===== config.mk =====
export PLATFORM = asap7
export DESIGN_NAME = alu_arbiter_flat
export DESIGN_NICKNAME = d
export VERILOG_FILES = /design/src/rtl/alu_arbiter_if.sv /design/src/rtl/alu_arbiter.sv /design/src/flat_wrapper.sv
export SDC_FILE = /design/constraint.sdc
export NUM_CORES = 1
export LEC_CHECK = 0
export CORE_ASPECT_RATIO = 1.75
export CORE_MARGIN = 1
export CORE_UTILIZATION = 55
export CORNER = BC
export CTS_CLUSTER_SIZE = 14
export DETAILED_ROUTE_END_ITERATION = 7
export DONT_BUFFER_PORTS = 1
export PLACE_DENSITY = 0.85
export SYNTH_ARGS = -nofsm -noshare
export SYNTH_HDL_FRONTEND = slang
export SYNTH_SLANG_ARGS = --single-unit

===== constraint.sdc =====
# times in ps, capacitances in fF
create_clock -name clk -period 200 [get_ports clk]
set_clock_uncertainty 10 [all_clocks]
set_input_delay 50 -clock clk [delete_from_list [all_inputs] [get_ports clk]]
set_output_delay 50 -clock clk [all_outputs]
set_load 5 [all_outputs]

===== src/rtl/alu_arbiter_if.sv =====
// +--------------------------------------------------------------------------+
// | alu_arbiter_if: requester, shared-ALU and response bundle for alu_arbiter |
// | Optional grant_cnt present with ALU_ARB_CNT_EN.  Rev 1.0                  |
// +--------------------------------------------------------------------------+
`default_nettype none

interface alu_arbiter_if;
  logic [3:0]  req;
  logic [7:0]  op_in;
  logic [15:0] a_in;
  logic [15:0] b_in;
  logic [3:0]  gnt;
  logic [1:0]  alu_opcode;
  logic [3:0]  alu_a;
  logic [3:0]  alu_b;
  logic [4:0]  alu_c;
  logic [3:0]  rsp_valid;
  logic [4:0]  rsp_data;
  logic        busy;
`ifdef ALU_ARB_CNT_EN
  logic [31:0] grant_cnt;
`endif

  modport slave (
    input  req, op_in, a_in, b_in, alu_c,
    output gnt, alu_opcode, alu_a, alu_b, rsp_valid, rsp_data, busy
`ifdef ALU_ARB_CNT_EN
    , output grant_cnt
`endif
  );

  modport master (
    output req, op_in, a_in, b_in, alu_c,
    input  gnt, alu_opcode, alu_a, alu_b, rsp_valid, rsp_data, busy
`ifdef ALU_ARB_CNT_EN
    , input grant_cnt
`endif
  );
endinterface

`default_nettype wire


===== src/rtl/alu_arbiter.sv =====
// +--------------------------------------------------------------------------+
// | alu_arbiter: 4-way round-robin arbiter sharing one 1-cycle-latency ALU    |
// | ALU_ARB_CNT_EN adds per-requester saturating grant counters.  Rev 1.0     |
// +--------------------------------------------------------------------------+
`default_nettype none

module alu_arbiter (
  input  logic          clk,
  input  logic          reset,
  alu_arbiter_if.slave  bus
);

  typedef enum logic [1:0] {
    IDLE = 2'd0,
    EXEC = 2'd1,
    CAPT = 2'd2
  } state_t;

  state_t      state_q;
  logic [1:0]  rr_ptr_q;
  logic [1:0]  owner_q;
  logic [3:0]  gnt_q;
  logic [1:0]  alu_opcode_q;
  logic [3:0]  alu_a_q;
  logic [3:0]  alu_b_q;
  logic [3:0]  rsp_valid_q;
  logic [4:0]  rsp_data_q;
  logic        busy_q;

  logic [1:0]  win_d;
  logic        hit_d;
  logic [1:0]  idx_d;
  logic [1:0]  op_d;
  logic [3:0]  a_d;
  logic [3:0]  b_d;

  // Scan from the farthest offset down so the requester nearest rr_ptr wins.
  always_comb begin
    win_d = rr_ptr_q;
    hit_d = 1'b0;
    idx_d = '0;
    for (int k = 3; k >= 0; k--) begin
      idx_d = rr_ptr_q + 2'(k);
      if (bus.req[idx_d]) begin
        win_d = idx_d;
        hit_d = 1'b1;
      end
    end
    op_d = '0;
    a_d  = '0;
    b_d  = '0;
    for (int i = 0; i < 4; i++) begin
      if (win_d == 2'(i)) begin
        op_d = bus.op_in[2*i +: 2];
        a_d  = bus.a_in[4*i +: 4];
        b_d  = bus.b_in[4*i +: 4];
      end
    end
  end

  always_ff @(posedge clk or posedge reset) begin
    if (reset) begin
      state_q      <= IDLE;
      rr_ptr_q     <= '0;
      owner_q      <= '0;
      gnt_q        <= '0;
      alu_opcode_q <= '0;
      alu_a_q      <= '0;
      alu_b_q      <= '0;
      rsp_valid_q  <= '0;
      rsp_data_q   <= '0;
      busy_q       <= 1'b0;
    end else begin
      gnt_q       <= '0;
      rsp_valid_q <= '0;
      case (state_q)
        IDLE: begin
          if (hit_d) begin
            state_q      <= EXEC;
            owner_q      <= win_d;
            rr_ptr_q     <= win_d + 2'd1;
            gnt_q        <= 4'b0001 << win_d;
            alu_opcode_q <= op_d;
            alu_a_q      <= a_d;
            alu_b_q      <= b_d;
            busy_q       <= 1'b1;
          end
        end
        EXEC: state_q <= CAPT;
        CAPT: begin
          // alu_c holds the result of the operands launched in EXEC.
          state_q     <= IDLE;
          rsp_data_q  <= bus.alu_c;
          rsp_valid_q <= 4'b0001 << owner_q;
          busy_q      <= 1'b0;
        end
        default: begin
          state_q <= IDLE;
          busy_q  <= 1'b0;
        end
      endcase
    end
  end

  assign bus.gnt        = gnt_q;
  assign bus.alu_opcode = alu_opcode_q;
  assign bus.alu_a      = alu_a_q;
  assign bus.alu_b      = alu_b_q;
  assign bus.rsp_valid  = rsp_valid_q;
  assign bus.rsp_data   = rsp_data_q;
  assign bus.busy       = busy_q;

`ifdef ALU_ARB_CNT_EN
  logic grant_fire;
  assign grant_fire = (state_q == IDLE) && hit_d;

  for (genvar i = 0; i < 4; i++) begin : g_cnt
    logic [7:0] cnt_q;
    always_ff @(posedge clk or posedge reset) begin
      if (reset) begin
        cnt_q <= '0;
      end else if (grant_fire && (win_d == 2'(i)) && (cnt_q != 8'hFF)) begin
        cnt_q <= cnt_q + 8'd1;
      end
    end
    assign bus.grant_cnt[8*i +: 8] = cnt_q;
  end
`endif

endmodule

`default_nettype wire


===== src/flat_wrapper.sv =====
// flat-port wrapper written by rule: the top's interface ports become plain ports
module alu_arbiter_flat 
  (clk, reset, bus_req, bus_op_in, bus_a_in, bus_b_in, bus_alu_c, bus_gnt, bus_alu_opcode, bus_alu_a, bus_alu_b, bus_rsp_valid, bus_rsp_data, bus_busy);
  alu_arbiter_if bus_i ();
  input  logic clk;
  input  logic reset;
  input wire logic [$bits(bus_i.req)-1:0] bus_req;
  input wire logic [$bits(bus_i.op_in)-1:0] bus_op_in;
  input wire logic [$bits(bus_i.a_in)-1:0] bus_a_in;
  input wire logic [$bits(bus_i.b_in)-1:0] bus_b_in;
  input wire logic [$bits(bus_i.alu_c)-1:0] bus_alu_c;
  output wire logic [$bits(bus_i.gnt)-1:0] bus_gnt;
  output wire logic [$bits(bus_i.alu_opcode)-1:0] bus_alu_opcode;
  output wire logic [$bits(bus_i.alu_a)-1:0] bus_alu_a;
  output wire logic [$bits(bus_i.alu_b)-1:0] bus_alu_b;
  output wire logic [$bits(bus_i.rsp_valid)-1:0] bus_rsp_valid;
  output wire logic [$bits(bus_i.rsp_data)-1:0] bus_rsp_data;
  output wire logic [$bits(bus_i.busy)-1:0] bus_busy;
  assign bus_i.req = bus_req;
  assign bus_i.op_in = bus_op_in;
  assign bus_i.a_in = bus_a_in;
  assign bus_i.b_in = bus_b_in;
  assign bus_i.alu_c = bus_alu_c;
  assign bus_gnt = bus_i.gnt;
  assign bus_alu_opcode = bus_i.alu_opcode;
  assign bus_alu_a = bus_i.alu_a;
  assign bus_alu_b = bus_i.alu_b;
  assign bus_rsp_valid = bus_i.rsp_valid;
  assign bus_rsp_data = bus_i.rsp_data;
  assign bus_busy = bus_i.busy;
  alu_arbiter u_core (.clk(clk), .reset(reset), .bus(bus_i));
endmodule

# == After elaboration in Yosys (flattened, before gate mapping) ==
# Index checks and enable logic that the tools add are counted.
# word_totals
wordCells,66
out_inout_bits,24
ff_bits,30
input_bits,51
# op_classes
mux,35
reduce_logical,4
addsub,4
n_bitwise,1
n_shift,2
order_cmp,4
n_eq_ne,6
# ops
operator,count
4-bit 2-to-1 mux,11
2-bit 2-to-1 mux,9
"2-bit by 3-bit less-than comparator with 1-bit output, second input constant",4
1-bit 2-to-1 mux,9
1-bit binary-select mux with 2-bit select,4
"1-bit by 2-bit << shifter with 4-bit output, first input constant",2
"2-bit equality test, second input constant",3
"2-bit by 1-bit adder with 2-bit output, second input constant",2
"2-bit adder, second input constant",2
"2-bit by 1-bit equality test with 1-bit output, second input constant",2
2-bit logical NOT,2
2-bit case mux with 2 select lines,1
2-bit AND reduction,2
"2-bit by 1-bit != test with 1-bit output, second input constant",1
1-bit case mux with 2 select lines,1
1-bit NOT,1

# == Logic depth before layout (Yosys ltp) ==
# Gate-level depths: netlist of the first run.
# logic_depth
word_depth,12
ltp_mapped,7
mapped_depth_nobuf,5

# == Worst setup path after synthesis of the first run ==
# OpenSTA, ideal clock, no wires.
# synth_timing
kind,in2reg
from,input bus_req[0]
to,register u_core.alu_a_q[0] (netlist: u_core.bus.alu_a[0])
stages,7
setup_time_ps,14.9
arrival_time_ps,184.8
path_slack_ps,-9.7
path_cell_list,BUFx6f AO21x1 AO221x2 NAND2x2 BUFx6f OR4x1 AND4x2
# synth_via
elab_chain_len,11
elab_cells_between_ends,25
# synth_rtl
item,line_no,rtl
from (decl),flat_wrapper.sv:7,input wire logic [$bits(bus_i.req)-1:0] bus_req;
1-bit binary-select mux with 2-bit select,alu_arbiter.sv:44,if (bus.req[idx_d]) begin
1-bit 2-to-1 mux (not written as such),alu_arbiter.sv:44,
2-bit 2-to-1 mux (4 in series),alu_arbiter.sv:44,
2-bit logical NOT,alu_arbiter.sv:53,if (win_d == 2'(i)) begin
4-bit 2-to-1 mux (4 in series),alu_arbiter.sv:53,
to (signal assigned),alu_arbiter.sv:68,alu_a_q <= '0;
to (signal assigned),alu_arbiter.sv:84,alu_a_q <= a_d;
to (decl),alu_arbiter.sv:24,logic [3:0] alu_a_q;
# Parallel ways exist; a longest one is shown, timed or not. The select of a mux whose other input is x is not followed.
# A chain may end at the register's enable or synchronous reset.

# == Worst setup path in the final report of the first run ==
# layout_timing
from,register u_core.rr_ptr_q[1]
to,register u_core.alu_a_q[1] (netlist: u_core.bus.alu_a[1])
# layout_via
elab_chain_len,12
elab_cells_between_ends,28
# layout_rtl
item,line_no,rtl
from (decl),alu_arbiter.sv:20,logic [1:0] rr_ptr_q;
from (signal assigned),alu_arbiter.sv:81,rr_ptr_q <= win_d + 2'd1;
2-bit adder,alu_arbiter.sv:43,idx_d = rr_ptr_q + 2'(k);
1-bit binary-select mux with 2-bit select,alu_arbiter.sv:44,
1-bit 2-to-1 mux (not written as such),alu_arbiter.sv:44,
2-bit 2-to-1 mux (4 in series),alu_arbiter.sv:44,
2-bit logical NOT,alu_arbiter.sv:53,
4-bit 2-to-1 mux (4 in series),alu_arbiter.sv:53,
# Parallel ways exist; a longest one is shown, timed or not. The select of a mux whose other input is x is not followed.

==> results of run 1 <==
[area by class of cell]
type	instances	area (µm²)	share of cell area, %
Inverter	35	1.59	4.97
Tap cell	68	1.98	6.20
Sequential cell	30	11.4	35.6
Timing Repair Buffer	16	1.75	5.47
Multi-Input combinational cell	121	13.1	41.1
Tie cell	30	1.31	4.10
Clock buffer	8	0.846	2.64
[worst register-to-register path: cells and delay by family (launching register included)]
family	cells	stage delay (ps)
buffers and inverters	1	19
flip-flops	1	59
AND/OR/NAND/NOR	4	69
AO/OA/AOI/OAI	1	36
[state kept, by name, summed over array words and instances (netlist names)]
name and cells:
u_core.state_q 2, u_core.bus.busy 1, u_core.bus.gnt 4, u_core.bus.alu_opcode 2
u_core.bus.alu_a 4, u_core.bus.rsp_valid 4, u_core.rr_ptr_q 2, u_core.bus.alu_b 4
u_core.owner_q 2, u_core.bus.rsp_data 5
[synth_stat cells, types with 5 or more instances]
| library cell | instances |
|---|---|
| AND2x2 | 6 |
| AND3x1 | 20 |
| AND4x2 | 7 |
| AO21x1 | 10 |
| BUFx6f | 6 |
| DFFASRHQNx1 | 30 |
| INVx1 | 32 |
| NAND2x1 | 7 |
| NOR2x1 | 5 |
| OA21x2 | 13 |
| OR3x1 | 6 |
| OR4x1 | 23 |
[what timing repair did]
action	4_1_cts	5_1_grt
endpoints found under the setup margin	10	11
pin swaps	22	8
setup buffers	3	0
resized for setup	2	1
gates cloned	4	0
[where the power goes]
group          total, W  switching, W  internal (W)  leakage [nW]
Combinational  0.000894      0.000510      0.000384          11.9
Sequential     0.000425     0.0000620      0.000363          3.46
Clock          0.000173     0.0000772     0.0000958         0.641
[worst min path at each step]
stage                                    to
finish               u_core.bus.rsp_data[4]
global route         u_core.bus.rsp_data[3]
CTS                     u_core.bus.alu_a[2]
detailed placement  u_core.bus.rsp_valid[2]
global placement    u_core.bus.rsp_valid[2]
floorplan           u_core.bus.rsp_valid[2]
[metrics by stage]
stage	instance area, µm²	setup WS (ps)
after floorplan	28.8	-6.17
after global placement	30.2	1.53
after detailed placement	30.2	0.0122
after CTS	31.9	-2.47
after global routing	32.0	-7.94
final	32.0	-5.98
[cell families after synthesis]
kind of cell	synth area share (%)
buffers and inverters	11.9
AND/OR/NAND/NOR	29.0
AO/OA/AOI/OAI	16.5
other	0.161
flip-flops	41.9
XOR/XNOR	0.590
[routing by layer]
layer / wire length, µm / part of all wire [%] / up-vias
M7: 0 / 0 / -
M3: 320 / 50 / 221
M2: 162 / 26 / 1079
M1: - / - / 752
M5: 63 / 9.9 / 0
M6: 0 / 0 / 0
M4: 88 / 14 / 59
==> impl_metrics.env, run 1 <==
export IMPL_layout_min_cycle_time_ps=206
export IMPL_maxSlewHeadroom_pct=78.2
export IMPL_rsz0062_at_grt="true"
export IMPL_cts_max_level=2
export IMPL_wl_per_cell_um=2.06
export IMPL_r2r_end="u_core.bus.alu_a[1]"
export IMPL_drcViolationCount=0
export IMPL_grt_use_m3_pct=20.1
export IMPL_async_flop_share_pct=100
export IMPL_finalNonFillerCells=308
export IMPL_diodes=0
export IMPL_rrSetupSlack_ps=-6
export IMPL_holdBufCountCts=0
export IMPL_firstDrtPassIters=4
export IMPL_crit_chain="NOR2x2 -> AO221x2 -> BUFx6f -> AND3x1 -> OR4x1 -> AND4x2"
export IMPL_setup_viol=10
export IMPL_drive_gt1_share_pct=29.2
export IMPL_syn_area_um2=27.2
export IMPL_cp_depth=6
export IMPL_crit_buf_inv=1
export IMPL_utilization_pct=66.5
export IMPL_std_cell_rows=34
export IMPL_ys_ff_latch=30
export IMPL_gp_congestion=0.582
export IMPL_hold_class="in -> async"
export IMPL_finalPower_w=0.00149
export IMPL_grt_max_degree=31
export IMPL_finalSetupTns_ps=-40.1
export IMPL_yosys_warnings=1
export IMPL_seq_area_frac_synth_pct=41.9
export IMPL_cts_root_buf="BUFx2"
export IMPL_grt_pass1_vias=1984
export IMPL_globalRoutem2Util_pct=16.4
export IMPL_cts_num_sinks=30
export IMPL_crit_arrival_ps=219
export IMPL_critPathLaunch="u_core.rr_ptr_q[1]"
export IMPL_endpoint="u_core.bus.alu_a[1]"
export IMPL_fill_cells=249
export IMPL_synth_cells=198
export IMPL_rr_worst_depth=6
export IMPL_numCtsBuffers=5
export IMPL_start_util_pct=56.5
export IMPL_yosys_top_cells_area="DFFASRHQNx1, OR4x1, AND3x1"
export IMPL_m4_usage_pct=4.51
export IMPL_status="finished with violations"
export IMPL_required_ps=213
export IMPL_setup_slack_ps=-5.98
export IMPL_nNetsFinal=290
export IMPL_yosysTopAreaCell="DFFASRHQNx1"
export IMPL_drt_initial_drc_count=55
export IMPL_grt_first_pass_wirelength_um=963
export IMPL_p_leak_nw=16.0
export IMPL_ir_drop_uv=20100
export IMPL_crit_path_max_fanout=7
export IMPL_synthFlopType="DFFASRHQNx1"
export IMPL_ios=75
export IMPL_tightestPinTransition_ps=69.8
export IMPL_setup_worst_path_class="reg -> reg"
export IMPL_die_w_um=7.31
export IMPL_die_area_um2=82.6
export IMPL_layout_commonest_cell="INVx1"
export IMPL_hold_viol_final=0
export IMPL_r2r_start="u_core.rr_ptr_q[1]"
export IMPL_wl_um=634
export IMPL_port_buffers=0
export IMPL_synth_cell_types=33
export IMPL_viasPerCell=6.85
export IMPL_area_growth_pct=17.8
export IMPL_drv_slew=0
export IMPL_timing_hold_ws_ps=12.6
export IMPL_final_antenna_net_count=0
export IMPL_max_cap_violations=0
export IMPL_vias=2111
export IMPL_p_per_area_nw_per_um2=46600
export IMPL_crit_slowest_cell="DFFASRHQNx1"
export IMPL_cts_tree="done"
export IMPL_grt_busiest_layer="M3"
export IMPL_grt_ovfl_total=0
export IMPL_path_delay_family="simple AND/OR/NAND/NOR gates"
export IMPL_violations="setup timing"
export IMPL_synth_avg_cell_area_um2=0.137
export IMPL_most_common_layout_cells="INVx1, DFFASRHQNx1, TIEHIx1, OR4x1, AND3x1"
export IMPL_clkTransAtPathRegs_ps=22
export IMPL_startpoint_type="flop"
export IMPL_track_usage_pct=9.49
export IMPL_period_share_pct=103
export IMPL_clkLatencyLatePin_ps=37
export IMPL_max_stage_delay_ps=59
export IMPL_fmax_mhz=4850
export IMPL_core_area_um2=48.1
export IMPL_dp_cells=293
export IMPL_dp_hpwl_um=458
export IMPL_synth_top_area_share_pct=41.9
export IMPL_cp_end_kind="flop"
export IMPL_cts_max_path_buffers=2
export IMPL_die_height_um=11.3
No activity file was read; power rests on OpenSTA's default activity.
==> inputs of run 2 (changes only) <==
- CORE_UTILIZATION: 55 -> 57
- PLACE_DENSITY: 0.85 -> 0.87
==> impl_metrics.env, run 2 (synthesis results as in run 1) <==
export IMPL_place_area_um2=30.1
export IMPL_utilization_pct=69.3
export IMPL_most_common_layout_cells="INVx1, DFFASRHQNx1, TIEHIx1, OR4x1, AND3x1"
export IMPL_hold_class="in -> async"
export IMPL_grt_pass1_vias=1956
export IMPL_grt_use_m3_pct=18.8
export IMPL_drt_initial_drc_count=48
export IMPL_fmax_mhz=4960
export IMPL_grt_max_degree=31
export IMPL_cts_num_sinks=30
export IMPL_start_util_pct=58.8
export IMPL_grt_busiest_layer="M3"
export IMPL_maxSlewHeadroom_pct=78.2
export IMPL_dp_cells=291
export IMPL_period_share_pct=101
export IMPL_hold_viol_final=0
export IMPL_setup_viol=6
export IMPL_cts_tree="done"
export IMPL_ir_drop_uv=17000
export IMPL_cts_root_buf="BUFx2"
export IMPL_final_cell_area_um2=32.0
export IMPL_vias=2052
export IMPL_rsz0062_at_grt="true"
export IMPL_die_w_um=7.22
export IMPL_seq_area_um2=11.4
export IMPL_viasPerCell=6.68
export IMPL_diodes=0
export IMPL_grt_first_pass_wirelength_um=919
export IMPL_die_area_um2=80.4
export IMPL_violations="setup timing"
export IMPL_nNetsFinal=291
export IMPL_drv_slew=0
export IMPL_cp_end_kind="flop"
export IMPL_p_per_area_nw_per_um2=46800
export IMPL_holdBufCountCts=0
export IMPL_std_cell_rows=33
export IMPL_core_area_um2=46.2
export IMPL_fill_cells=264
export IMPL_firstDrtPassIters=4
export IMPL_crit_arrival_ps=215
export IMPL_numCtsBuffers=5
export IMPL_cts_max_level=2
export IMPL_r2r_start="u_core.rr_ptr_q[1]"
export IMPL_r2r_end="u_core.bus.alu_a[0]"
export IMPL_wl_per_cell_um=1.97
export IMPL_setup_slack_ps=-1.52
export IMPL_multiInputGateArea_um2=13.2
export IMPL_finalNonFillerCells=307
export IMPL_required_ps=213
export IMPL_die_height_um=11.1
export IMPL_globalRoutem2Util_pct=15.9
export IMPL_dp_hpwl_um=444
export IMPL_clkLatencyLatePin_ps=36
export IMPL_track_usage_pct=9.16
export IMPL_crit_path_max_fanout=7
export IMPL_drive_gt1_share_pct=29.5
export IMPL_wl_um=604
export IMPL_grt_ovfl_total=0
export IMPL_clkTransAtPathRegs_ps=20
export IMPL_setup_worst_path_class="reg -> reg"
export IMPL_ios=75
export IMPL_m4_usage_pct=3.24
export IMPL_layout_commonest_cell="INVx1"
export IMPL_gp_congestion=0.570
export IMPL_max_cap_violations=0
export IMPL_final_antenna_net_count=0
export IMPL_rr_worst_depth=7
export IMPL_layout_min_cycle_time_ps=202
export IMPL_startpoint_type="flop"
export IMPL_cts_max_path_buffers=2
export IMPL_largest_register_ffs=5
export IMPL_drcViolationCount=0
export IMPL_rrSetupSlack_ps=-2
export IMPL_status="finished with violations"
export IMPL_tightestPinTransition_ps=69.6
export IMPL_port_buffers=0
export IMPL_area_growth_pct=17.9
export IMPL_p_leak_nw=16.0
==> run 2: metrics by stage <==
step / hold slack [ps] / setup TNS (ps) / power [W] / setup WS (ps)
global route: 8.06 / -38.5 / 0.00154 / -6.63
global placement: 37.2 / -6.98 / 0.00126 / -1.49
CTS: 13.4 / -6.78 / 0.00147 / -1.68
finish: 10.7 / -2.92 / 0.00150 / -1.52
detailed placement: 37.8 / -22.2 / 0.00127 / -4.13
floorplan: 34.7 / -33.3 / 0.00123 / -6.17
==> run 2: routing by layer <==
layer | wire, µm | up-vias | part of all wire, %
M1 | - | 754 | -
M2 | 158 | 1079 | 26
M3 | 304 | 170 | 50
M4 | 73 | 49 | 12
M5 | 68 | 0 | 11
M6 | 0 | 0 | 0
M7 | 0 | - | 0
==> run 2: critical path, cell delays in order, from the launching register on <==
cell and delay (ps):
DFFASRHQNx1 45, BUFx6f 18, NOR2x2 8, AO221x2 34
BUFx6f 18, AND3x1 17, OR4x1 13, AND4x2 24
==> run 2: area by class of cell <==
type,count,share of cell area [%]
Clock buffer,8,2.64
Inverter,35,4.96
Multi-Input combinational cell,121,41.2
Sequential cell,30,35.5
Tap cell,66,6.01
Tie cell,30,4.10
Timing Repair Buffer,17,5.56
==> run 2: what timing repair did <==
| action | CTS | global route |
|---|---|---|
| resized for setup | 1 | 3 |
| pin swaps | 20 | 12 |
| setup buffers | 3 | 2 |
| endpoints found under the setup margin | 10 | 10 |
| cloned | 2 | 1 |
==> run 2: report_power, final <==
group	switching [W]	internal, W	total [W]
logic	0.000515	0.000392	0.000907
clock network	0.0000755	0.0000957	0.000171
registers	0.0000572	0.000363	0.000420
==> run 2: worst max path at each step <==
stage / end / cells past startpoint / startpoint
6_report: u_core.bus.alu_a[0] / 7 / u_core.rr_ptr_q[1]
5_1_grt: u_core.bus.alu_a[0] / 7 / u_core.rr_ptr_q[1]
4_1_cts: u_core.bus.alu_a[0] / 7 / u_core.rr_ptr_q[1]
3_5_place_dp: u_core.bus.alu_b[0] / 6 / u_core.rr_ptr_q[1]
3_3_place_gp: u_core.bus.alu_b[3] / 6 / u_core.rr_ptr_q[1]
2_1_floorplan: u_core.bus.alu_a[0] / 7 / bus_req[0]
==> inputs of run 3 (changes only) <==
- CORE_UTILIZATION: 57 -> 58
- CTS_BUF_LIST: default -> BUFx8_ASAP7_75t_R
- PLACE_DENSITY: 0.87 -> 0.88
==> impl_metrics.env, run 3 (synthesis results as in run 1) <==
export IMPL_status="finished with violations"
export IMPL_violations="setup timing"
export IMPL_final_cell_area_um2=31.9
export IMPL_firstDrtPassIters=4
export IMPL_holdBufCountCts=0
export IMPL_hold_viol_final=0
export IMPL_setup_worst_path_class="reg -> reg"
export IMPL_gp_congestion=0.554
export IMPL_most_common_layout_cells="INVx1, DFFASRHQNx1, TIEHIx1, OR4x1, AND3x1"
export IMPL_utilization_pct=69.8
export IMPL_cts_root_buf="BUFx8"
export IMPL_clkTransAtPathRegs_ps=10
export IMPL_largest_register_ffs=5
export IMPL_dp_hpwl_um=477
export IMPL_max_stage_delay_ps=58
export IMPL_layout_commonest_cell="INVx1"
export IMPL_cts_max_path_buffers=2
export IMPL_final_antenna_net_count=0
export IMPL_tightestPinTransition_ps=97.5
export IMPL_max_cap_violations=0
export IMPL_ir_drop_uv=15600
export IMPL_rsz0062_at_grt="true"
export IMPL_setup_slack_ps=-6.57
export IMPL_drt_initial_drc_count=52
export IMPL_track_usage_pct=9.80
export IMPL_die_height_um=11.1
export IMPL_clkLatencyLatePin_ps=35
export IMPL_finalPower_w=0.00153
export IMPL_setup_viol=10
export IMPL_nNetsFinal=286
export IMPL_std_cell_rows=33
export IMPL_required_ps=211
export IMPL_crit_buf_inv=1
export IMPL_drive_gt1_share_pct=27.1
export IMPL_grt_ovfl_total=0
export IMPL_start_util_pct=59.4
export IMPL_crit_arrival_ps=218
export IMPL_area_growth_pct=17.4
export IMPL_core_area_um2=45.7
export IMPL_period_share_pct=103
export IMPL_die_w_um=7.17
export IMPL_drcViolationCount=0
export IMPL_ios=75
export IMPL_hold_class="in -> async"
export IMPL_cts_max_level=2
export IMPL_die_area_um2=79.3
export IMPL_wl_per_cell_um=2.06
export IMPL_fmax_mhz=4840
export IMPL_grt_first_pass_wirelength_um=969
export IMPL_layout_min_cycle_time_ps=207
export IMPL_cts_num_sinks=30
export IMPL_grt_max_degree=18
export IMPL_vias=2069
export IMPL_viasPerCell=6.85
export IMPL_p_per_area_nw_per_um2=48100
export IMPL_wl_um=623
export IMPL_grt_pass1_vias=1954
export IMPL_place_area_um2=30.2
export IMPL_startpoint_type="flop"
export IMPL_port_buffers=0
export IMPL_p_leak_nw=16.0
export IMPL_cts_tree="done"
export IMPL_path_delay_family="simple AND/OR/NAND/NOR gates"
export IMPL_cp_end_kind="flop"
export IMPL_place_ws_ps=-7.16
export IMPL_numCtsBuffers=5
export IMPL_crit_slowest_cell="DFFASRHQNx1"
export IMPL_maxSlewHeadroom_pct=69.5
export IMPL_crit_path_max_fanout=5
export IMPL_drv_slew=0
export IMPL_crit_chain="NOR2x2 -> AO221x2 -> BUFx6f -> AND3x1 -> OR4x1 -> AND4x2"
export IMPL_diodes=0
==> run 3: changes by cell type in the layout (fill, tap and decap cells not counted), sizes merged <==
cell  change
INV       +2
BUF       -7
==> run 3: timing repair <==
action	4_1_cts	5_1_grt
setup endpoints to repair	10	10
gates resized for setup	1	0
pin swaps	6	5
gates cloned	3	0
setup buffers	0	0
==> run 3: final cells by class <==
type                    instances  area [µm²]
tie cells                      30        1.31
well taps                      66        1.92
repair buffers                 12        1.46
inverters                      35        1.59
multi-input cells             121        13.1
clock buffers                   6        1.05
fillers                       256        13.8
clock inverters                 2       0.102
flip-flops and latches         30        11.4
==> run 3: per-layer routing <==
metal	global-route usage (%)	up-vias	routed length [µm]	part of all wire, %
M7	0	-	0	0
M6	0	0	0	0
M5	5.44	0	58	9.3
M4	4.32	55	80	13
M3	21.1	170	324	52
M2	17.0	1100	159	26
M1	-	744	-	-
==> run 3: power by group <==
part           total [W]  internal (W)  switching (W)
Sequential      0.000430      0.000365      0.0000641
Combinational   0.000886      0.000380       0.000506
Clock           0.000218      0.000138      0.0000798
Total            0.00153      0.000884       0.000650
==> run 3: path summary, 6_finish.rpt <==
path	startpoint	endpoint	slack [ps]	cells after the start
max	u_core.rr_ptr_q[1]	u_core.bus.alu_a[1]	-7	6
min	reset	u_core.bus.alu_b[1]	13	1
max reg2reg	u_core.rr_ptr_q[1]	u_core.bus.alu_a[1]	-7	6
min reg2reg	u_core.rr_ptr_q[0]	u_core.rr_ptr_q[0]	35	1
max in group asynchronous	reset	u_core.bus.alu_b[2]	112	2
min in group clk	bus_alu_c[3]	u_core.bus.rsp_data[3]	21	2
==> run 3: metrics by stage <==
stage / setup TNS, ps / std cells / hold WS [ps]
CTS: -20.4 / 302 / 14.2
global placement: -29.3 / 291 / 34.0
floorplan: -33.3 / 227 / 34.7
global route: -74.9 / 302 / 14.2
finish: -48.3 / 302 / 12.8
detailed placement: -51.0 / 291 / 35.0
